The PDK used here is ASAP7 with modified .lib files: the timing, capacitance and power values were changed, while the .lef, .gds and wire RC files are unchanged. All results below are for the modified .lib, and differ from what the original PDK gives.

[config.mk]
export PLATFORM = asap7
export DESIGN_NAME = sprite_draw_arbiter
export DESIGN_NICKNAME = d
export VERILOG_FILES = /design/src/rtl/mv_draw_pkg.sv /design/src/rtl/rr_pick.sv /design/src/rtl/sprite_draw_arbiter.sv
export SDC_FILE = /design/constraint.sdc
export NUM_CORES = 1
export LEC_CHECK = 0
export ABC_AREA = 1
export BUFFER_PORTS_ARGS = -buffer_cell BUFx3_ASAP7_75t_R
export CAP_MARGIN = 20
export CORE_ASPECT_RATIO = 2
export CORE_MARGIN = 3
export CORE_UTILIZATION = 45
export CORNER = TC
export DETAILED_ROUTE_END_ITERATION = 8
export HOLD_SLACK_MARGIN = 15.0
export PLACE_DENSITY = 0.69
export SLEW_MARGIN = 20
export SYNTH_ARGS = -nofsm -noshare
export SYNTH_HDL_FRONTEND = slang
export SYNTH_SLANG_ARGS = --single-unit
export TC_NLDM_LIB_FILES = /design/modified/asap7sc7p5t_AO_RVT_TT_nldm_211120.lib /design/modified/asap7sc7p5t_INVBUF_RVT_TT_nldm_220122.lib /design/modified/asap7sc7p5t_OA_RVT_TT_nldm_211120.lib /design/modified/asap7sc7p5t_SIMPLE_RVT_TT_nldm_211120.lib /design/modified/asap7sc7p5t_SEQ_RVT_TT_nldm_220123.lib
[constraint.sdc]
# times in ps, capacitances in fF
create_clock -name clock -period 260 [get_ports clock]
set_clock_uncertainty 5 [all_clocks]
set_input_delay 26 -clock clock [delete_from_list [all_inputs] [get_ports clock]]
set_output_delay 26 -clock clock [all_outputs]
set_load 2 [all_outputs]
[src/rtl/mv_draw_pkg.sv]
// Shared constants and types for the sprite drawer and the jobs that feed it.
package mv_draw_pkg;

  localparam int SCREEN_W = 320;
  localparam int SCREEN_H = 240;

  localparam int DRAW_XW = 9;
  localparam int DRAW_YW = 8;
  localparam int DRAW_SW = 3;

  localparam logic [DRAW_SW-1:0] SPR_BG       = 3'd0;
  localparam logic [DRAW_SW-1:0] SPR_CHAR     = 3'd1;
  localparam logic [DRAW_SW-1:0] SPR_PLATFORM = 3'd2;
  localparam logic [DRAW_SW-1:0] SPR_BUTTON   = 3'd3;

  typedef enum logic [1:0] {
    ST_IDLE    = 2'd0,
    ST_ISSUE   = 2'd1,
    ST_WAIT    = 2'd2,
    ST_RELEASE = 2'd3
  } arb_state_e;

endpackage

[src/rtl/rr_pick.sv]
// Combinational round-robin picker: first requester at or after last+1, wrapping.
module rr_pick #(
  parameter int N_REQ = 3,
  parameter int IW    = 2
) (
  input  logic [N_REQ-1:0] req,
  input  logic [IW-1:0]    last,
  output logic [N_REQ-1:0] win_oh,
  output logic [IW-1:0]    win_idx,
  output logic             win_valid
);

  localparam int NP = 1 << IW;

  // Padding to a power of two keeps every candidate index in range.
  logic [NP-1:0] req_pad;
  assign req_pad = NP'(req);

  always_comb begin
    logic [IW:0] cand;
    cand      = '0;
    win_idx   = '0;
    win_valid = 1'b0;
    for (int off = 1; off <= N_REQ; off++) begin
      cand = {1'b0, last} + (IW+1)'(off);
      if (cand >= (IW+1)'(N_REQ)) cand = cand - (IW+1)'(N_REQ);
      if (!win_valid && req_pad[cand[IW-1:0]]) begin
        win_valid = 1'b1;
        win_idx   = cand[IW-1:0];
      end
    end
  end

  for (genvar gi = 0; gi < N_REQ; gi++) begin : g_oh
    assign win_oh[gi] = win_valid && (win_idx == IW'(gi));
  end

endmodule

[src/rtl/sprite_draw_arbiter.sv]
// Round-robin arbiter that owns the single sprite drawer: latches one job,
// starts the drawer, waits for completion or watchdog, then signals the owner.
module sprite_draw_arbiter
  import mv_draw_pkg::*;
#(
  parameter int N_REQ   = 3,
  parameter int XW      = DRAW_XW,
  parameter int YW      = DRAW_YW,
  parameter int SW      = DRAW_SW,
  parameter int TIMEOUT = 100000
) (
  input  logic                        clock,
  input  logic                        resetn,
  input  logic [N_REQ-1:0]            req,
  input  logic [N_REQ*XW-1:0]         req_x,
  input  logic [N_REQ*YW-1:0]         req_y,
  input  logic [N_REQ*SW-1:0]         req_sprite,
  output logic [N_REQ-1:0]            gnt,
  output logic [N_REQ-1:0]            done,
  output logic                        draw_start,
  output logic [XW-1:0]               draw_x,
  output logic [YW-1:0]               draw_y,
  output logic [SW-1:0]               draw_sprite,
  input  logic                        drawer_done,
  output logic                        err_timeout,
  output logic [$clog2(N_REQ)-1:0]    err_id
);

  localparam int IW = $clog2(N_REQ);
  localparam int CW = $clog2(TIMEOUT + 1);

  arb_state_e        state_q;
  logic [N_REQ-1:0]  gnt_q;
  logic [N_REQ-1:0]  done_q;
  logic              start_q;
  logic [XW-1:0]     x_q;
  logic [YW-1:0]     y_q;
  logic [SW-1:0]     spr_q;
  logic              err_q;
  logic [IW-1:0]     err_id_q;
  logic [IW-1:0]     last_q;
  logic [IW-1:0]     owner_q;
  logic [CW-1:0]     cnt_q;

  logic [N_REQ-1:0]  win_oh;
  logic [IW-1:0]     win_idx;
  logic              win_valid;

  logic [XW-1:0]     x_arr   [N_REQ];
  logic [YW-1:0]     y_arr   [N_REQ];
  logic [SW-1:0]     spr_arr [N_REQ];

  for (genvar gi = 0; gi < N_REQ; gi++) begin : g_unpack
    assign x_arr[gi]   = req_x[gi*XW +: XW];
    assign y_arr[gi]   = req_y[gi*YW +: YW];
    assign spr_arr[gi] = req_sprite[gi*SW +: SW];
  end

  rr_pick #(
    .N_REQ (N_REQ),
    .IW    (IW)
  ) u_pick (
    .req       (req),
    .last      (last_q),
    .win_oh    (win_oh),
    .win_idx   (win_idx),
    .win_valid (win_valid)
  );

  always_ff @(posedge clock) begin
    if (!resetn) begin
      state_q  <= ST_IDLE;
      gnt_q    <= '0;
      done_q   <= '0;
      start_q  <= 1'b0;
      x_q      <= '0;
      y_q      <= '0;
      spr_q    <= '0;
      err_q    <= 1'b0;
      err_id_q <= '0;
      last_q   <= IW'(N_REQ - 1);
      owner_q  <= '0;
      cnt_q    <= '0;
    end else begin
      start_q <= 1'b0;
      done_q  <= '0;
      case (state_q)
        ST_IDLE: begin
          if (win_valid) begin
            gnt_q   <= win_oh;
            owner_q <= win_idx;
            last_q  <= win_idx;
            x_q     <= x_arr[win_idx];
            y_q     <= y_arr[win_idx];
            spr_q   <= spr_arr[win_idx];
            start_q <= 1'b1;
            state_q <= ST_ISSUE;
          end
        end
        ST_ISSUE: begin
          cnt_q   <= '0;
          state_q <= ST_WAIT;
        end
        ST_WAIT: begin
          cnt_q <= cnt_q + CW'(1);
          // A drawer completion wins over a coincident watchdog expiry.
          if (drawer_done) begin
            done_q  <= gnt_q;
            state_q <= ST_RELEASE;
          end else if (cnt_q == CW'(TIMEOUT - 1)) begin
            err_q    <= 1'b1;
            err_id_q <= owner_q;
            done_q   <= gnt_q;
            state_q  <= ST_RELEASE;
          end
        end
        ST_RELEASE: begin
          gnt_q   <= '0;
          state_q <= ST_IDLE;
        end
        default: state_q <= ST_IDLE;
      endcase
    end
  end

  assign gnt         = gnt_q;
  assign done        = done_q;
  assign draw_start  = start_q;
  assign draw_x      = x_q;
  assign draw_y      = y_q;
  assign draw_sprite = spr_q;
  assign err_timeout = err_q;
  assign err_id      = err_id_q;

endmodule

[asap7_excerpts/config.mk]
# Excerpt of asap7/config.mk
# A value set with ?= is a default, which the design's own settings replace.
export DONT_USE_CELLS          = *x1p*_ASAP7* *xp*_ASAP7*
export DONT_USE_CELLS          += SDF* ICG*
export MIN_ROUTING_LAYER       ?= M2
export MIN_CLK_ROUTING_LAYER   ?= M4
export MAX_ROUTING_LAYER       ?= M7
[asap7_excerpts/tech.lef]
# Excerpt of asap7/lef/asap7_tech_1x_201209.lef
LAYER M2
  TYPE ROUTING ;
  DIRECTION HORIZONTAL ;
  WIDTH 0.018 ;
  PITCH 0.045 0.036 ;
END M2
LAYER M3
  TYPE ROUTING ;
  DIRECTION VERTICAL ;
  PITCH 0.036 ;
  WIDTH 0.018 ;
END M3
LAYER M4
  TYPE ROUTING ;
  DIRECTION HORIZONTAL ;
  PITCH 0.048 ;
  WIDTH 0.024 ;
END M4
LAYER M5
  TYPE ROUTING ;
  DIRECTION VERTICAL ;
  PITCH 0.048 ;
  WIDTH 0.024 ;
END M5
LAYER M6
  TYPE ROUTING ;
  DIRECTION HORIZONTAL ;
  PITCH 0.064 ;
  WIDTH 0.032 ;
END M6
LAYER M7
  TYPE ROUTING ;
  DIRECTION VERTICAL ;
  PITCH 0.064 ;
  WIDTH 0.032 ;
  TYPE ROUTING ;
  DIRECTION VERTICAL ;
END M7
# Excerpt of asap7/lef/asap7sc7p5t_28_R_1x_220121a.lef
SITE asap7sc7p5t
  CLASS CORE ;
  SIZE 0.054 BY 0.270 ;
END asap7sc7p5t
[asap7_excerpts/setRC.tcl]
# Excerpt of asap7/setRC.tcl
# kohm/um and fF/um, for estimates until the routed wires are extracted.
set_layer_rc -layer M2 -resistance 4.62311E-02 -capacitance 1.84542E-01
set_layer_rc -layer M3 -resistance 3.63251E-02 -capacitance 1.53955E-01
set_layer_rc -layer M4 -resistance 2.03083E-02 -capacitance 1.89434E-01
set_layer_rc -layer M5 -resistance 1.93005E-02 -capacitance 1.71593E-01
set_layer_rc -layer M6 -resistance 1.18619E-02 -capacitance 1.76146E-01
set_layer_rc -layer M7 -resistance 1.25311E-02 -capacitance 1.47030E-01
set_wire_rc -signal -resistance 3.23151E-02 -capacitance 1.73323E-01
set_wire_rc -clock -resistance 5.13971E-02 -capacitance 1.44549E-01
[asap7_excerpts/modified/cells.lib]
/* modified .lib (not the original values) */
/* Excerpt of the modified library that the flow read. It holds, for a selection of cell families,
   the type with the most instances after synthesis of run 1. It also covers part of the worst setup
   path after synthesis of run 1. Some of that path's arcs have their delay table, with only the
   index points near the path's slews and loads. Of an arc's conditions, only those that set its
   delay on the path are kept. The other tables are samples, cut to their first index points. All
   files have the units and conditions of the first. Other cells, attributes and tables are omitted.
   */
/* /design/modified/asap7sc7p5t_AO_RVT_TT_nldm_211120.lib (modified) */
library (asap7sc7p5t_AO_RVT_TT_nldm_211120) {
  delay_model : table_lookup;
  capacitive_load_unit (1,ff);
  leakage_power_unit : "1pW";
  time_unit : "1ps";
  voltage_unit : "1V";
  nom_voltage : 0.7;
  lu_table_template (delay_template_7x7_x1) {
    variable_1 : input_net_transition;
    variable_2 : total_output_net_capacitance;
  }
  power_lut_template (power_template_7x7_x1) {
    variable_1 : input_transition_time;
    variable_2 : total_output_net_capacitance;
  }
  cell (AOI21x1_ASAP7_75t_R) {
    area : 0.11664;
    leakage_power () {
      value : 81.2538;
    }
    pin (Y) {
      direction : output;
      function : "(!A1 * !B) + (!A2 * !B)";
      max_capacitance : 23.04;
      timing () {
        related_pin : "A2";
        timing_sense : negative_unate;
        timing_type : combinational;
        cell_rise (delay_template_7x7_x1) {
          index_1 ("5, 10");
          index_2 ("0.36, 0.72, 1.44");
          values ( \
            "7.67015, 8.92046, 11.3818", \
            "8.87835, 10.1135, 12.6052" \
          );
        }
      }
      internal_power () {
        related_pin : "B";
        when : "(!A1 * !A2)";
        rise_power (power_template_7x7_x1) {
          index_1 ("5, 10, 20");
          index_2 ("0.36, 0.72");
          values ( \
            "0.200389, 0.203507", \
            "0.19585, 0.199729", \
            "0.195644, 0.195595" \
          );
        }
      }
    }
    pin (A1) {
      direction : input;
      capacitance : 0.734263;
    }
    pin (A2) {
      direction : input;
      capacitance : 0.635771;
    }
    pin (B) {
      direction : input;
      capacitance : 0.748684;
    }
  }
}
/* /design/modified/asap7sc7p5t_INVBUF_RVT_TT_nldm_220122.lib (modified) */
library (asap7sc7p5t_INVBUF_RVT_TT_nldm_211120) {
  lu_table_template (delay_template_7x7_x1) {
    variable_1 : input_net_transition;
    variable_2 : total_output_net_capacitance;
  }
  cell (BUFx12f_ASAP7_75t_R) {
    area : 0.26244;
    pin (Y) {
      direction : output;
      function : "A";
      max_capacitance : 368.64;
      timing () {
        related_pin : "A";
        timing_sense : positive_unate;
        timing_type : combinational;
        cell_rise (delay_template_7x7_x1) {
          index_1 ("10, 20");
          index_2 ("11.52, 23.04, 46.08");
          values ( \
            "13.8784, 17.0744, 23.0122", \
            "16.165, 19.3633, 25.2835" \
          );
        }
      }
    }
    pin (A) {
      direction : input;
      capacitance : 1.68687;
    }
  }
  cell (BUFx2_ASAP7_75t_R) {
    area : 0.0729;
    leakage_power () {
      value : 62.756;
    }
    pin (Y) {
      direction : output;
      function : "A";
      max_capacitance : 92.16;
    }
    pin (A) {
      direction : input;
      capacitance : 0.384681;
    }
  }
  cell (INVx11_ASAP7_75t_R) {
    area : 0.18954;
    pin (Y) {
      direction : output;
      function : "!A";
      max_capacitance : 368.64;
      timing () {
        related_pin : "A";
        timing_sense : negative_unate;
        timing_type : combinational;
        cell_fall (delay_template_7x7_x1) {
          index_1 ("5, 10, 20, 40");
          index_2 ("5.76, 11.52");
          values ( \
            "5.80186, 7.64838", \
            "7.27078, 9.40197", \
            "9.34197, 12.2184", \
            "12.0627, 15.9406" \
          );
        }
      }
    }
    pin (A) {
      direction : input;
      capacitance : 6.2695;
    }
  }
  cell (INVx1_ASAP7_75t_R) {
    area : 0.04374;
    leakage_power () {
      value : 36.8343;
    }
    pin (Y) {
      direction : output;
      function : "!A";
      max_capacitance : 46.08;
    }
    pin (A) {
      direction : input;
      capacitance : 0.613729;
    }
  }
}
/* /design/modified/asap7sc7p5t_OA_RVT_TT_nldm_211120.lib (modified) */
library (asap7sc7p5t_OA_RVT_TT_nldm_211120) {
  lu_table_template (delay_template_7x7_x1) {
    variable_1 : input_net_transition;
    variable_2 : total_output_net_capacitance;
  }
  power_lut_template (power_template_7x7_x1) {
    variable_1 : input_transition_time;
    variable_2 : total_output_net_capacitance;
  }
  cell (OAI21x1_ASAP7_75t_R) {
    area : 0.11664;
    leakage_power () {
      value : 110.667;
    }
    pin (Y) {
      direction : output;
      function : "(!A1 * !A2) + (!B)";
      max_capacitance : 46.08;
      timing () {
        related_pin : "B";
        timing_sense : negative_unate;
        timing_type : combinational;
        when : "(!A1 * A2)";
        cell_rise (delay_template_7x7_x1) {
          index_1 ("10, 20, 40");
          index_2 ("0.72, 1.44");
          values ( \
            "6.76625, 8.21058", \
            "8.95376, 10.9261", \
            "11.9106, 14.7205" \
          );
        }
      }
      internal_power () {
        related_pin : "B";
        when : "(!A1 * A2)";
        rise_power (power_template_7x7_x1) {
          index_1 ("5, 10, 20");
          index_2 ("0.72, 1.44");
          values ( \
            "0.299214, 0.302428", \
            "0.290499, 0.296319", \
            "0.286711, 0.288412" \
          );
        }
      }
    }
    pin (A1) {
      direction : input;
      capacitance : 0.856548;
    }
    pin (A2) {
      direction : input;
      capacitance : 0.733423;
    }
    pin (B) {
      direction : input;
      capacitance : 0.963031;
    }
  }
}
/* /design/modified/asap7sc7p5t_SIMPLE_RVT_TT_nldm_211120.lib (modified) */
library (asap7sc7p5t_SIMPLE_RVT_TT_nldm_211120) {
  lu_table_template (delay_template_7x7_x1) {
    variable_1 : input_net_transition;
    variable_2 : total_output_net_capacitance;
  }
  cell (AND3x1_ASAP7_75t_R) {
    area : 0.08748;
    leakage_power () {
      value : 77.5852;
    }
    pin (Y) {
      direction : output;
      function : "(A * B * C)";
      max_capacitance : 46.08;
      timing () {
        related_pin : "A";
        timing_sense : positive_unate;
        timing_type : combinational;
        cell_rise (delay_template_7x7_x1) {
          index_1 ("5, 10, 20");
          index_2 ("0.72, 1.44");
          values ( \
            "18.8368, 22.0896", \
            "19.9511, 23.2447", \
            "22.416, 25.6148" \
          );
        }
      }
    }
    pin (A) {
      direction : input;
      capacitance : 0.436419;
    }
    pin (B) {
      direction : input;
      capacitance : 0.409231;
    }
    pin (C) {
      direction : input;
      capacitance : 0.408695;
    }
  }
  cell (NAND2x1_ASAP7_75t_R) {
    area : 0.08748;
    leakage_power () {
      value : 53.8289;
    }
    pin (Y) {
      direction : output;
      function : "(!A) + (!B)";
      max_capacitance : 46.08;
      timing () {
        related_pin : "B";
        timing_sense : negative_unate;
        timing_type : combinational;
        cell_rise (delay_template_7x7_x1) {
          index_1 ("10, 20");
          index_2 ("1.44, 2.88");
          values ( \
            "13.9587, 20.1848", \
            "17.7867, 24.0106" \
          );
        }
      }
    }
    pin (A) {
      direction : input;
      capacitance : 0.901067;
    }
    pin (B) {
      direction : input;
      capacitance : 0.901201;
    }
  }
  cell (NOR2x1_ASAP7_75t_R) {
    area : 0.08748;
    leakage_power () {
      value : 63.1884;
    }
    pin (Y) {
      direction : output;
      function : "(!A * !B)";
      max_capacitance : 46.08;
    }
    pin (A) {
      direction : input;
      capacitance : 0.961306;
    }
    pin (B) {
      direction : input;
      capacitance : 0.976493;
    }
  }
  cell (NOR3x1_ASAP7_75t_R) {
    area : 0.16038;
    pin (Y) {
      direction : output;
      function : "(!A * !B * !C)";
      max_capacitance : 46.08;
      timing () {
        related_pin : "A";
        timing_sense : negative_unate;
        timing_type : combinational;
        cell_rise (delay_template_7x7_x1) {
          index_1 ("5, 10, 20");
          index_2 ("1.44, 2.88");
          values ( \
            "8.26275, 12.2092", \
            "9.23488, 13.152", \
            "11.1779, 15.1118" \
          );
        }
      }
    }
    pin (A) {
      direction : input;
      capacitance : 1.26321;
    }
    pin (B) {
      direction : input;
      capacitance : 1.22708;
    }
    pin (C) {
      direction : input;
      capacitance : 1.18579;
    }
  }
  cell (OR3x1_ASAP7_75t_R) {
    area : 0.08748;
    leakage_power () {
      value : 81.0049;
    }
    pin (Y) {
      direction : output;
      function : "(A) + (B) + (C)";
      max_capacitance : 46.08;
      timing () {
        related_pin : "A";
        timing_sense : positive_unate;
        timing_type : combinational;
        cell_rise (delay_template_7x7_x1) {
          index_1 ("5, 10, 20");
          index_2 ("0.72, 1.44");
          values ( \
            "11.8412, 14.5648", \
            "13.3326, 16.0511", \
            "15.8913, 18.6164" \
          );
        }
      }
    }
    pin (A) {
      direction : input;
      capacitance : 0.408141;
    }
    pin (B) {
      direction : input;
      capacitance : 0.381613;
    }
    pin (C) {
      direction : input;
      capacitance : 0.38181;
    }
  }
  cell (XOR2x1_ASAP7_75t_R) {
    area : 0.17496;
    leakage_power () {
      value : 164.77;
    }
    pin (Y) {
      direction : output;
      function : "(A * !B) + (!A * B)";
      max_capacitance : 46.08;
      timing () {
        related_pin : "A";
        timing_sense : positive_unate;
        timing_type : combinational;
        when : "!B";
        cell_rise (delay_template_7x7_x1) {
          index_1 ("5, 10");
          index_2 ("0.72, 1.44");
          values ( \
            "14.4392, 17.0875", \
            "15.8755, 18.4719" \
          );
        }
      }
    }
    pin (A) {
      direction : input;
      capacitance : 1.04811;
    }
    pin (B) {
      direction : input;
      capacitance : 1.05058;
    }
  }
}
/* /design/modified/asap7sc7p5t_SEQ_RVT_TT_nldm_220123.lib (modified) */
library (asap7sc7p5t_SEQ_RVT_TT_nldm_220123) {
  lu_table_template (delay_template_7x7) {
    variable_1 : input_net_transition;
    variable_2 : total_output_net_capacitance;
  }
  power_lut_template (passive_power_template_7x1) {
    variable_1 : input_transition_time;
  }
  cell (DFFHQNx1_ASAP7_75t_R) {
    area : 0.2916;
    leakage_power () {
      value : 202.169;
    }
    pin (QN) {
      direction : output;
      function : "IQN";
      max_capacitance : 46.08;
      timing () {
        related_pin : "CLK";
        timing_sense : non_unate;
        timing_type : rising_edge;
        cell_rise (delay_template_7x7) {
          index_1 ("5, 10");
          index_2 ("1.44, 2.88");
          values ( \
            "32.6079, 37.6078", \
            "33.6985, 38.6995" \
          );
        }
      }
    }
    pin (CLK) {
      direction : input;
      capacitance : 0.313326;
      internal_power () {
        when : "(!D * !QN)";
        fall_power (passive_power_template_7x1) {
          index_1 ("5, 10");
          values ( \
            "0.401686, 0.399284" \
          );
        }
      }
    }
    pin (D) {
      direction : input;
      capacitance : 0.368823;
    }
    ff (IQN,IQNN) {
      clocked_on : "CLK";
      next_state : "!D";
    }
  }
}
# results with the modified .lib
### Yosys cells after proc, flatten, opt, wreduce, memory -nomap -nowiden

Index checks and enable logic that the tools add are counted.

| storage, ports and cells | value |
|---|---|
| register bits after elaboration | 53 |
| latch bits | 0 |
| output and inout port bits | 30 |
| logic and storage cells | 87 |
| memories | 0 |
| memory bits (writable) | 0 |
| memory bits (read-only) | 0 |

| operators by class | value |
|---|---|
| shifts and indexed selects | 0 |
| multiplexer cells | 34 |
| equal/unequal tests | 8 |
| bitwise operators | 2 |
| reduce and logical (&&, ||, !) cells | 17 |
| magnitude comparators | 7 |
| $add $sub $neg | 7 |
| div/mod/pow operators | 0 |
| multiply operators | 0 |

Operators with widths:

| cell | number |
|---|---|
| one-hot mux 17 bit (2 select lines) | 1 |
| binary-select mux 9 bit (select 2 bit) | 1 |
| two-way mux 2 bit | 9 |
| two-way mux 9 bit | 2 |
| adder 17 x 1 -> 17 bit (second input constant) | 1 |
| equality test 17 bit (second input constant) | 1 |
| binary-select mux 8 bit (select 2 bit) | 1 |
| two-way mux 8 bit | 2 |
| two-way mux 3 bit | 5 |
| AND reduction 2 bit | 5 |
| >= comparator 3 x 2 -> 1 bit (second input constant) | 3 |
| < comparator 2 x 3 -> 1 bit (second input constant) | 3 |
| one-hot mux 2 bit (4 select lines) | 1 |
| two-way mux 1 bit | 7 |
| adder 2 x 2 -> 3 bit (second input constant) | 2 |
| binary-select mux 1 bit (select 2 bit) | 3 |
| binary-select mux 3 bit (select 2 bit) | 1 |
| equality test 2 bit (second input constant) | 3 |
| one-hot mux 3 bit (2 select lines) | 1 |
| subtractor 2 bit (second input constant) | 3 |
| logical AND 1 bit | 5 |
| equality test 2 x 1 -> 1 bit (second input constant) | 2 |
| logical NOT 2 bit | 2 |
| nonzero test 2 bit | 2 |
| 8 further kinds | 9 |

### Logic depth before layout (Yosys ltp)

Gate-level depths: netlist of run 1.

| depth | value |
|---|---|
| word-level depth | 16 |
| depth in mapped cells | 12 |
| mapped depth without buffers | 10 |

### Cells and area by module

From an unflattened synthesis of run 1, not the netlist that was laid out.

| second synthesis, totals | value |
|---|---|
| cell total of the unflattened synthesis | 443 |
| area total of the unflattened synthesis | 52.036 µm² |

By module, submodules not included:

| module | cells each | times used | seq. area each (µm²) | area an instance (µm²) |
|---|---|---|---|---|
| sprite_draw_arbiter | 404 | 1 | 15.163 | 47.370 |
| rr_pick | 39 | 1 | 0.000 | 4.666 |

### Least setup slack after synthesis of run 1

OpenSTA, ideal clock, no wires.

| timing | value |
|---|---|
| path type | reg2reg |
| start | register last_q[1] |
| end | register x_q[3] (netlist: draw_x[3]) |
| data arrival time | 179.3 ps |
| setup time | 13.0 ps |
| stages on the path, launching flop included | 13 |
| slack | 62.7 ps |
| data required time | 242.0 ps |
| clock period less this slack | 197.3 ps |
| cell sequence | DFFHQNx1 > BUFx12f > INVx11 > NOR3x1 > NOR2x1 > NAND2x1 > NOR2x2 > AOI21x1 > NAND2x1 > NOR2x1 > BUFx2 > OAI21x1 > OAI21x1 |

| on the way | value |
|---|---|
| word-level cells in the longest chain between the ends | 16 |

RTL lines:

| element | RTL line | RTL |
|---|---|---|
| start, declared | sprite_draw_arbiter.sv:41 | `logic [IW-1:0] last_q;` |
| start signal, assigned | sprite_draw_arbiter.sv:81 | `last_q <= IW'(N_REQ - 1);` |
| start signal, assigned | sprite_draw_arbiter.sv:92 | `last_q <= win_idx;` |
| adder 2 x 1 -> 3 bit | rr_pick.sv:25 | `cand = {1'b0, last} + (IW+1)'(off);` |
| >= comparator 3 x 2 -> 1 bit or subtractor 2 bit (tied branches) | rr_pick.sv:26 | `if (cand >= (IW+1)'(N_REQ)) cand = cand - (IW+1)'(N_REQ);` |
| two-way mux 2 bit | rr_pick.sv:26 |  |
| binary-select mux 1 bit (select 2 bit) | rr_pick.sv:27 | `if (!win_valid && req_pad[cand[IW-1:0]]) begin` |
| two-way mux 1 bit (not written as such) | rr_pick.sv:27 |  |
| two-way mux 1 bit | rr_pick.sv:27 |  |
| logical NOT 1 bit | rr_pick.sv:27 |  |
| logical AND 1 bit | rr_pick.sv:27 |  |
| two-way mux 1 bit | rr_pick.sv:27 |  |
| logical NOT 1 bit | rr_pick.sv:27 |  |
| logical AND 1 bit | rr_pick.sv:27 |  |
| two-way mux 2 bit | rr_pick.sv:27 |  |
| inverter 2 -> 3 bit (not written as such) | sprite_draw_arbiter.sv:93 | `x_q <= x_arr[win_idx];` |
| binary-select mux 9 bit (select 2 bit) | sprite_draw_arbiter.sv:93 |  |
| two-way mux 9 bit (not written as such) (2 in a row) | sprite_draw_arbiter.sv:93 |  |
| end signal, assigned | sprite_draw_arbiter.sv:93 |  |
| end, declared | sprite_draw_arbiter.sv:36 | `logic [XW-1:0] x_q;` |

Several ways; a longest one is shown, not always the timed one. The select of a mux whose other input is x is not followed.
A chain may end at the register's enable or synchronous reset.

### Worst setup path after layout of run 1

| timing | value |
|---|---|
| start | register last_q[0] |
| end | register y_q[2] (netlist: draw_y[2]) |

| on the way | value |
|---|---|
| word-level cells in the longest chain between the ends | 16 |

RTL lines:

| element | RTL line | RTL |
|---|---|---|
| adder 2 x 1 -> 3 bit | rr_pick.sv:25 |  |
| >= comparator 3 x 2 -> 1 bit or subtractor 2 bit (tied branches) | rr_pick.sv:26 |  |
| two-way mux 2 bit | rr_pick.sv:26 |  |
| binary-select mux 1 bit (select 2 bit) | rr_pick.sv:27 |  |
| two-way mux 1 bit (not written as such) | rr_pick.sv:27 |  |
| two-way mux 1 bit | rr_pick.sv:27 |  |
| logical NOT 1 bit | rr_pick.sv:27 |  |
| logical AND 1 bit | rr_pick.sv:27 |  |
| two-way mux 1 bit | rr_pick.sv:27 |  |
| logical NOT 1 bit | rr_pick.sv:27 |  |
| logical AND 1 bit | rr_pick.sv:27 |  |
| two-way mux 2 bit | rr_pick.sv:27 |  |
| inverter 2 -> 3 bit (not written as such) | sprite_draw_arbiter.sv:94 | `y_q <= y_arr[win_idx];` |
| binary-select mux 8 bit (select 2 bit) | sprite_draw_arbiter.sv:94 |  |
| two-way mux 8 bit (not written as such) (2 in a row) | sprite_draw_arbiter.sv:94 |  |
| end signal, assigned | sprite_draw_arbiter.sv:94 |  |
| end, declared | sprite_draw_arbiter.sv:37 | `logic [YW-1:0] y_q;` |

Several ways; a longest one is shown, not always the timed one. The select of a mux whose other input is x is not followed.

### The excerpt's cells in the synthesized netlist of run 1

Cells by type:

| cell type | number | area (µm²) |
|---|---|---|
| INVx1 | 100 | 4.374 |
| AOI21x1 | 59 | 6.882 |
| NOR2x1 | 54 | 4.724 |
| DFFHQNx1 | 52 | 15.163 |
| OAI21x1 | 48 | 5.599 |
| NOR3x1 | 29 | 4.651 |
| BUFx2 | 23 | 1.677 |
| NAND2x1 | 11 | 0.962 |
| AND3x1 | 10 | 0.875 |
| BUFx12f | 4 | 1.050 |
| OR3x1 | 2 | 0.175 |
| INVx11 | 1 | 0.190 |
| XOR2x1 | 1 | 0.175 |
| other types (22) | 61 | 7.523 |
| total | 455 | 54.019 |

### Cell delays on the worst setup path before layout of run 1

OpenSTA, ideal clock, no wires.

| launch | value |
|---|---|
| path type | reg2reg |
| launch clock arrival | 0.0 ps |

Arc by arc:

| cell type | arc | edge in and out | input transition (ps) | load capacitance (fF) | cell delay (ps) | output arrival (ps) |
|---|---|---|---|---|---|---|
| DFFHQNx1 | CLK to QN | rise to rise | 0.0 | 1.69 | 32.4 | 32.4 |
| BUFx12f | A to Y | rise to rise | 17.0 | 12.66 | 15.8 | 48.2 |
| INVx11 | A to Y | rise to fall | 10.6 | 5.73 | 7.4 | 55.6 |
| NOR3x1 | A to Y | fall to rise | 7.3 | 2.25 | 10.9 | 66.5 |
| NOR2x1 | A to Y | rise to fall | 18.5 | 1.63 | 11.3 | 77.7 |
| NAND2x1 | B to Y | fall to rise | 12.4 | 1.97 | 17.2 | 94.9 |
| NOR2x2 | B to Y | rise to fall | 26.7 | 1.81 | 9.5 | 104.3 |
| AOI21x1 | A2 to Y | fall to rise | 9.4 | 0.90 | 10.6 | 114.9 |
| NAND2x1 | B to Y | rise to fall | 14.9 | 0.97 | 10.7 | 125.6 |
| NOR2x1 | B to Y | fall to rise | 12.2 | 0.84 | 7.3 | 132.9 |
| BUFx2 | A to Y | rise to rise | 8.9 | 9.61 | 25.3 | 158.3 |
| OAI21x1 | B to Y | rise to fall | 32.3 | 0.96 | 13.9 | 172.2 |
| OAI21x1 | B to Y | fall to rise | 15.2 | 0.37 | 7.1 | 179.3 |

| at the end point | value |
|---|---|
| data arrival time | 179.3 ps |
| data required time | 242.0 ps |
| slack | 62.7 ps |

# results with the modified .lib
==> out/qor.csv, run 1 <==
metric,value,unit
synth.avg_cell_area,0.119,µm²
hold_buffers,62,
drive_above_1_share,35.0,%
nNetsFinal,668,
cp-start-kind,flip-flop,
cts_tree,built,
drt-total-wl,1.34,mm
drt_iter0_markers,43,
p_per_area,16600,nW/µm²
hold_path_end,err_id[0]$_SDFFE_PN0P_,
layout_setup_ws,16.1,ps
ys_warn_count,1,
hold_class,input port to flip-flop,
timing.rr.start,last_q[0]$_SDFFE_PN0P_,
p_leak,39.4,nW
reg2regPathDepth,13,
place_congestion,0.568,
ant_nets,0,
die_h,21.5,µm
ctsResizeCount,0,
row_count,56,
cp.arrival,271,ps
grtUsageTotal,5.43,%
relSlewSlack,71.4,%
cts_buffer_depth,2,
fin_total_pwr,0.00115,W
crit_start,last_q[0]$_SDFFE_PN0P_,
final_util,59.1,%
peakVddDrop,6.22,mV
post-route-period-util,93.8,%
reg2reg_slack,16,ps
io_pins,96,
cts_made_buffers,5,
dp_hpwl,1.12,mm
hold_viol,0,
timing.setup.tns,0,ps
max_cap_violations,0,
worstMarginPinSlew,91.5,ps
vias,4118,
placed_cell_area,63.8,µm²
area.growth.synth_to_final,27.8,%
worstPathCellList,BUFx3 > INVx8 > NOR2x2 > OAI21x1 > NAND2x1 > NOR2x2 > AOI21x1 > NAND2x1 > NOR2x1 > BUFx6f > OAI21x1 > OAI21x1 > BUFx2,
postCtsSetupBuffers,0,
grt_max_degree,24,
synthCells,455,
clk_latency,39,ps
core,117,µm²
wl_m3,731,µm
critPathMaxFanout,15,
first_global_vias,4300,
ys_ff_latch,52,
num_antenna_cells,0,
holdPathStages,4,
cts.sinks,52,
fillers,652,
hp-start,resetn,
cpPeakStageDelay,35,ps
drt_pass1_iterations,3,
rr_endpoint,draw_y[2]$_SDFFE_PN0P_,
worst_setup_path_end_kind,flip-flop,
netlist_area,54.0,µm²
port_buffers,95,
slew_viol_final,0,
grt_pass1_wl,2.05,mm
synth-seq-area-share,28.1,%
dieArea,295,µm²
drcViolationCount,0,
final_cell_area,69.1,µm²
cts_htree_levels,2,
clock-root-buffer,BUFx4,
outcome,completed,
grt.overflow.total,0,
finalSetupViolations,0,
max_freq,4.10,GHz
path_class,flip-flop to flip-flop,
ys_types,35,
wl_per_cell,1.87,µm
syn-num-nets,521,
dieWidth,13.7,µm
fin_crit,244,ps
dr_wl_m4,154,µm
place_ws,30.3,ps
path_clk_slew,18,ps
wl_m2,322,µm
floorplan.initialDensity,46.3,%
slowest_stage,DFFHQNx1,
crit_top_cell,OAI21x1,
rsz0062_at_grt,false,
required,287,ps
viasPerCell,5.76,
[how the worst max path moves through the flow]
stage / endpoint / slack (ps)
after floorplan: draw_x[3]$_SDFFE_PN0P_ / 63
after global routing: draw_y[2]$_SDFFE_PN0P_ / 4
after detailed placement: draw_y[7]$_SDFFE_PN0P_ / 30
final: draw_y[2]$_SDFFE_PN0P_ / 16
after global placement: draw_sprite[1]$_SDFFE_PN0P_ / 33
after CTS: draw_y[7]$_SDFFE_PN0P_ / 18
[state kept, by name, summed over array words and instances, names as in the netlist]
register     count
state_q          2
owner_q          1
err_timeout      1
draw_start       1
cnt_q           17
err_id           2
last_q           2
draw_sprite      3
done             3
draw_y           8
draw_x           9
gnt              3
[stage by stage]
step                instances  hold slack [ps]
floorplan                 455             27.6
global placement          645             26.2
detailed placement        645             26.8
CTS                       715             16.8
global route              715             16.9
finish                    715             17.6
[routing by layer]
layer	vias up	share of wire (%)	GRT usage (%)
M3	175	55	12.8
M6	0	0	0
M2	2129	24	6.91
M1	1736	-	-
M7	-	0	0
M5	4	9.4	3.27
M4	74	12	3.37
[cell type report]
cell class                 instances  area, µm²  area share, %
inverter                         106       4.94           7.16
tap                              112       3.27           4.73
timing repair buffer             172       14.3           20.7
clock buffer                       6      0.583          0.845
multi-input combinational        265       30.6           44.4
clock inverter                     2      0.146          0.211
sequential                        52       15.2           22.0
[critical path: cells and delay by family, from the launching register on]
family / cells / cell delay (ps)
buffers and inverters: 4 / 70
flip-flops: 1 / 35
AO/OA/AOI/OAI: 4 / 44
AND/OR/NAND/NOR: 5 / 73
[cells in the mapped netlist, drive strengths merged]
| cell | count | area (µm²) |
|---|---|---|
| INV | 106 | 4.94 |
| BUF | 32 | 3.28 |
| OR3 | 3 | 0.277 |
| DFFHQN | 52 | 15.2 |
| XOR2 | 1 | 0.175 |
| AND4 | 2 | 0.204 |
| AO21 | 8 | 0.700 |
| OAI22 | 2 | 0.292 |
| NAND3 | 1 | 0.160 |
| AOI22 | 2 | 0.292 |
| NAND2 | 12 | 1.11 |
| OA21 | 8 | 0.816 |
| AND2 | 4 | 0.467 |
| AOI221 | 3 | 0.612 |
| NOR3 | 30 | 4.94 |
| OAI21 | 48 | 5.60 |
| AOI211 | 5 | 0.875 |
| AND5 | 3 | 0.350 |
| OA211 | 6 | 0.700 |
| AND3 | 10 | 0.875 |
| NOR2 | 58 | 5.31 |
| AOI21 | 59 | 6.88 |
[cell families after synthesis]
logic type | share of synthesized area (%)
buffers and inverters | 15.2
flip-flops | 28.1
AND/OR/NAND/NOR | 25.3
AO/OA/AOI/OAI | 31.0
XOR/XNOR | 0.324
[cell usage in the layout, fill, tap and decap left out, types with 10 or more instances in the layout]
| cell | netlist | layout |
|---|---|---|
| INVx1 | 100 | 100 |
| NOR3x1 | 29 | 29 |
| BUFx2 | 23 | 63 |
| AOI21x1 | 59 | 59 |
| OAI21x1 | 48 | 48 |
| AND3x1 | 10 | 10 |
| NAND2x1 | 11 | 11 |
| BUFx3 | 1 | 107 |
| DFFHQNx1 | 52 | 52 |
| NOR2x1 | 54 | 54 |
[power breakdown]
group	internal [W]	total (W)	switching (W)
Sequential	0.000252	0.000298	0.0000461
Combinational	0.000274	0.000765	0.000491
Clock	0.0000253	0.0000860	0.0000607
No activity file was read; power rests on OpenSTA's default activity.
==> run 2: changes to the inputs <==
--- a/config.mk
+++ b/config.mk
@@ -6,15 +6,13 @@
 export NUM_CORES = 1
 export LEC_CHECK = 0
 export ABC_AREA = 1
-export BUFFER_PORTS_ARGS = -buffer_cell BUFx3_ASAP7_75t_R
 export CAP_MARGIN = 20
 export CORE_ASPECT_RATIO = 2
-export CORE_MARGIN = 3
 export CORE_UTILIZATION = 45
 export CORNER = TC
 export DETAILED_ROUTE_END_ITERATION = 8
+export DONT_BUFFER_PORTS = 1
 export HOLD_SLACK_MARGIN = 15.0
-export PLACE_DENSITY = 0.69
 export SLEW_MARGIN = 20
 export SYNTH_ARGS = -nofsm -noshare
 export SYNTH_HDL_FRONTEND = slang
# results with the modified .lib
==> run 2 against run 1 <==
  * Register-to-register slack got worse by 8 ps
  * Final cell count decreased by 9.5%
  * Routed wire length decreased by 20%
  * Final area decreased by 9.1%
  * Critical endpoint is now draw_x[5]$_SDFFE_PN0P_
  * Largest cell class unchanged
==> out/qor.csv, run 2 (synthesis results as in run 1) <==
metric,value,unit,change
required,287,ps,about the same
outcome,completed,,
row_count,57,,+1.8%
core,118,µm²,+1.1%
cts_tree,built,,
dieWidth,9.75,µm,-29%
drcViolationCount,0,,unchanged
clock-root-buffer,BUFx4,,
critPathMaxFanout,15,,unchanged
hold_viol,0,,unchanged
max_cap_violations,0,,unchanged
nNetsFinal,598,,-10%
port_buffers,0,,-100%
clk_latency,38,ps,about the same
finalSetupViolations,0,,unchanged
ctsResizeCount,0,,unchanged
wl_per_cell,1.65,µm,-12%
cp-start-kind,flip-flop,,
rsz0062_at_grt,false,,
grt_pass1_wl,1.77,mm,-14%
final_cell_mix,"INVx1 (100), BUFx2 (92), AOI21x1 (59)",,
reg2regPathDepth,14,,+1
fin_total_pwr,0.00112,W,-2.4%
hold_class,input port to flip-flop,,
grt.overflow.total,0,,unchanged
grt_max_degree,24,,unchanged
io_pins,96,,unchanged
place_congestion,0.542,,-4.6%
area.growth.synth_to_final,16.1,%,
post-route-period-util,96.8,%,+3.0 points
drt-total-wl,1.07,mm,-20%
layout_setup_ws,8.31,ps,-7.76 ps
regMostFlops,cnt_q,,
holdPathStages,5,,+1
die_h,17.5,µm,-19%
cts_htree_levels,2,,unchanged
vias,3869,,-6.0%
drt_iter0_markers,48,,+12%
cp.arrival,278,ps,+7 ps
p_per_area,17900,nW/µm²,+7.4%
largest_reg_flops,17,,unchanged
worstMarginPinSlew,117,ps,+25.6 ps
dp.cells,548,,-15%
slew_viol_final,0,,unchanged
final_common_cell,INVx1,,
first_global_vias,3912,,-9.0%
drt_pass1_iterations,2,,-1
num_antenna_cells,0,,unchanged
drive_above_1_share,26.5,%,-8.5 points
postCtsSetupBuffers,0,,unchanged
viasPerCell,5.98,,+3.8%
worst_setup_path_end_kind,flip-flop,,
dieArea,171,µm²,-42%
fin_cells,647,,-9.5%
cts.sinks,52,,unchanged
place_ws,31.6,ps,+1.33 ps
grtUsageTotal,8.00,%,+2.6 points
floorplan.initialDensity,45.8,%,-0.49 points
fin_crit,252,ps,+7.76 ps
cts_made_buffers,5,,unchanged
final_util,53.2,%,-6.0 points
p_leak,35.6,nW,-9.8%
path_clk_slew,16,ps,-2 ps
ant_nets,0,,unchanged
dp_hpwl,772,µm,-31%
peakVddDrop,6.05,mV,-2.6%
relSlewSlack,63.4,%,-8.0 points
path_class,flip-flop to flip-flop,,
timing.setup.tns,0,ps,unchanged
max_freq,3.97,GHz,-3.1%
cts_buffer_depth,2,,unchanged
## run 2: cell types whose count changed in the layout (fill, tap and decap cells not counted)
| cell | delta |
|---|---|
| BUFx2 | +29 |
| INVx4 | -1 |
| BUFx3 | -100 |
| BUFx10 | +1 |
| BUFx6f | +1 |
## run 2: path summary, 6_finish.rpt
path / slack [ps] / end / start
max: 8 / draw_x[5]$_SDFFE_PN0P_ / last_q[0]$_SDFFE_PN0P_
min: 16 / draw_x[7]$_SDFFE_PN0P_ / req_x[7]
min reg2reg: 29 / err_id[1]$_SDFFE_PN0P_ / owner_q[1]$_SDFFE_PN0P_
max reg2reg: 8 / draw_x[5]$_SDFFE_PN0P_ / last_q[0]$_SDFFE_PN0P_
## run 2: routing by layer
layer  vias to the layer above  wire length (µm)  global-route usage (%)  part of all wire [%]
M6                           0                 0                       0                     0
M1                        1597                 -                       -                     -
M4                          50                75                    2.37                   7.0
M2                        2055               416                    16.9                    39
M7                           -                 0                       0                     0
M3                         167               529                    16.5                    49
M5                           0                47                    3.14                   4.4
## run 2: timing repair
item,CTS,global route
setup endpoints to repair,0,0
hold buffers,91,0
hold endpoints to repair,37,0
## run 2: layout make-up
type	instances	area [µm²]
tap	114	3.32
timing repair buffer	102	7.83
clock buffer	7	0.787
fill	687	55.3
clock inverter	1	0.0583
inverter	106	4.94
multi-input combinational	265	30.6
sequential	52	15.2
## run 2: through the flow
| stage | instance area, µm² | hold WS (ps) |
|---|---|---|
| final | 62.7 | 16.2 |
| after detailed placement | 55.3 | 24.9 |
| after global placement | 55.3 | 24.7 |
| after floorplan | 54.0 | 27.6 |
| after CTS | 62.7 | 15.1 |
| after global routing | 62.7 | 16.4 |
## run 2: power breakdown
group	switching, W	internal (W)	total [W]
combinational	0.000479	0.000252	0.000731
sequential	0.0000469	0.000252	0.000299
clock	0.0000586	0.0000332	0.0000918
total	0.000584	0.000538	0.00112
## run 2: worst max-delay path, cell delays in order, from the launching register on
cell and delay, ps:
DFFHQNx1 31, BUFx3 22, INVx8 13, NOR2x2 7, OAI21x1 12, NAND2x1 22, NOR2x2 10, AOI21x1 14
INVx2 23, BUFx6f 24, NOR3x1 11, OAI21x1 8, BUFx2 14, OAI21x1 5, BUFx2 13
==> run 3: changes to the inputs <==
--- a/config.mk
+++ b/config.mk
@@ -5,7 +5,6 @@
 export SDC_FILE = /design/constraint.sdc
 export NUM_CORES = 1
 export LEC_CHECK = 0
-export ABC_AREA = 1
 export CAP_MARGIN = 20
 export CORE_ASPECT_RATIO = 2
 export CORE_UTILIZATION = 45
# results with the modified .lib
==> run 3 against run 2 <==
  * Sequential power fell by 32%
  * Die area fell by 12%
  * Routed wire length fell by 2.8%
  * Clock power rose by 7.5%
  * Highest routed layer unchanged
==> out/qor.csv, run 3 <==
metric,value,unit,change
synth.avg_cell_area,0.117,µm²,-1.7%
crit_family,compound AO/OA/AOI/OAI gates,,
row_count,52,,-8.8%
path_class,flip-flop to flip-flop,,
clock-root-buffer,BUFx4,,
use_m3,19.9,%,+3.5 points
ys_ff_latch,52,,unchanged
cts_htree_levels,2,,unchanged
regMostFlops,cnt_q,,
peakVddDrop,3.05,mV,-50%
cts_buffer_depth,2,,unchanged
port_buffers,0,,unchanged
netlist_area,46.1,µm²,-15%
synthCells,395,,-13%
ys_types,28,,-20%
grt_max_degree,43,,+79%
slowest_stage,OA211x2,,
dieWidth,9.16,µm,-6.1%
vias,3533,,-8.7%
wl_per_cell,2.07,µm,+26%
crit_buf_inv,1,,-5
grt_pass1_wl,1.63,mm,-7.7%
grt-busiest-layer,M3,,
io_pins,96,,unchanged
worst_setup_path_end_kind,flip-flop,,
hold_path_end,draw_y[1]$_SDFFE_PN0P_,,
hold_viol,0,,unchanged
worstMarginPinSlew,86.4,ps,-30.8 ps
drt-total-wl,1.04,mm,-2.8%
p_leak,30.6,nW,-14%
drt_pass1_iterations,4,,+2
slew_viol_final,0,,unchanged
holdPathStages,3,,-2
ys.flop_type,DFFHQNx1,,
synth_top_cell_area_share,32.9,%,+4.8 points
num_antenna_cells,0,,unchanged
place_congestion,0.538,,-0.66%
postCtsSetupBuffers,0,,unchanged
path_clk_slew,17,ps,about the same
grtUsageTotal,8.45,%,+0.46 points
post-synth-top-count-cell,BUFx2,,
critPathMaxFanout,21,,+6
final_common_cell,DFFHQNx1,,
timing.rr.start,state_q[0]$_SDFFE_PN0P_,,
outcome,completed,,
drive_above_1_share,35.0,%,+8.6 points
hold_class,input port to flip-flop,,
final_cell_mix,"DFFHQNx1 (52), INVx1 (51), BUFx2 (46)",,
required,291,ps,+5 ps
hp-start,req_y[1],,
dp_hpwl,764,µm,-0.96%
dieArea,149,µm²,-12%
grt.overflow.total,0,,unchanged
synth-seq-area-share,32.9,%,+4.8 points
cts_made_buffers,5,,unchanged
cp-start-kind,flip-flop,,
max_freq,4.56,GHz,+15%
rsz0062_at_grt,false,,
finalSetupViolations,0,,unchanged
m2_usage,13.2,%,-3.7 points
yosysTopAreaCell,DFFHQNx1,,
fin_crit,219,ps,-32.4 ps
cts_tree,built,,
floorplan.initialDensity,46.1,%,+0.29 points
grt_use_m4,3.24,%,+0.88 points
cpPeakStageDelay,53,ps,+22 ps
ys_warn_count,1,,unchanged
first_global_vias,3660,,-6.4%
reg2reg_slack,41,ps,+32 ps
post-route-period-util,84.3,%,-12 points
hold-worst-slack,19.1,ps,+3.00 ps
synthArstFlopShare,0,%,unchanged
max_cap_violations,0,,unchanged
rr_endpoint,draw_x[4]$_SDFFE_PN0P_,,
largest_reg_flops,17,,unchanged
synth.area.top_cells,"DFFHQNx1 (33%), BUFx2 (9.0%), OA21x2 (8.0%)",,
die_h,16.3,µm,-6.7%
worstPathCellList,OA211x2 > AND2x2 > OA21x2 > AO32x1 > BUFx2,,
reg2regPathDepth,5,,-9
nNetsFinal,462,,-23%
drcViolationCount,0,,unchanged
syn-num-nets,461,,-12%
synthTopCellsByCount,"BUFx2 (57), DFFHQNx1 (52), INVx1 (50)",,
cts.sinks,52,,unchanged
fin_total_pwr,0.000436,W,-61%
timing.setup.tns,0,ps,unchanged
clk_latency,38,ps,about the same
area.growth.synth_to_final,7.75,%,
cp.arrival,251,ps,-28 ps
viasPerCell,7.05,,+18%
p_per_area,8780,nW/µm²,-51%
core,100,µm²,-15%
drt_iter0_markers,75,,+56%
ctsResizeCount,0,,unchanged
hold_buffers,46,,-49%
relSlewSlack,73.0,%,+9.6 points
ant_nets,0,,unchanged
-- run 3: worst reg2reg max path, delay by kind of cell, from the launching register on --
family | cells | stage delay (ps)
AOI/OAI and AO/OA | 3 | 109
and+or+nand+nor | 1 | 39
buffers and inverters | 1 | 13
DFF | 1 | 52
-- run 3: power by group --
| part | switching [W] | internal, W |
|---|---|---|
| combinational | 0.0000754 | 0.0000603 |
| sequential | 0.0000120 | 0.000190 |
| clock | 0.0000584 | 0.0000403 |
| total | 0.000146 | 0.000290 |
-- run 3: worst max-delay path by stage --
stage	slack [ps]	cells past startpoint	start	end
3_3_place_gp	51	5	cnt_q[5]$_SDFFE_PN0P_	cnt_q[15]$_SDFFE_PN0P_
5_1_grt	33	6	last_q[0]$_SDFFE_PN0P_	draw_x[1]$_SDFFE_PN0P_
4_1_cts	43	5	state_q[0]$_SDFFE_PN0P_	draw_x[5]$_SDFFE_PN0P_
6_report	41	5	state_q[0]$_SDFFE_PN0P_	draw_x[4]$_SDFFE_PN0P_
2_1_floorplan	43	7	cnt_q[2]$_SDFFE_PN0P_	cnt_q[15]$_SDFFE_PN0P_
3_5_place_dp	48	5	cnt_q[5]$_SDFFE_PN0P_	cnt_q[15]$_SDFFE_PN0P_
-- run 3: cell type report --
| type | count | area, µm² |
|---|---|---|
| Timing Repair Buffer | 55 | 4.14 |
| Clock inverter | 1 | 0.0437 |
| Clock buffer | 7 | 0.919 |
| Multi-Input combinational cell | 232 | 24.2 |
| Inverter | 50 | 2.19 |
| Fill cell | 543 | 50.4 |
| Tap cell | 104 | 3.03 |
| Sequential cell | 52 | 15.2 |
-- run 3: layer usage --
layer  vias to the layer above  wire (µm)
M7                           -          0
M6                           0          0
M5                           0         71
M4                          61         91
M3                         234        566
M2                        1875        309
M1                        1363          -
-- run 3: stage by stage --
| stage | worst slack (ps) | std cells | utilization (%) | instance area [µm²] |
|---|---|---|---|---|
| after floorplan | 42.7 | 395 | - | 46.1 |
| after global placement | 50.8 | 447 | 45.3 | 45.4 |
| after detailed placement | 47.6 | 447 | 45.3 | 45.4 |
| after CTS | 42.8 | 501 | 49.6 | 49.7 |
| after global routing | 33.1 | 501 | 49.6 | 49.7 |
| final | 40.7 | 501 | 49.6 | 49.7 |
-- run 3: kinds of logic after synthesis --
group	Yosys count	synth area share (%)
xor+xnor	1	0.348
flops	52	32.9
simple gates	122	24.3
buf+inv	111	14.6
compound gates	109	27.8
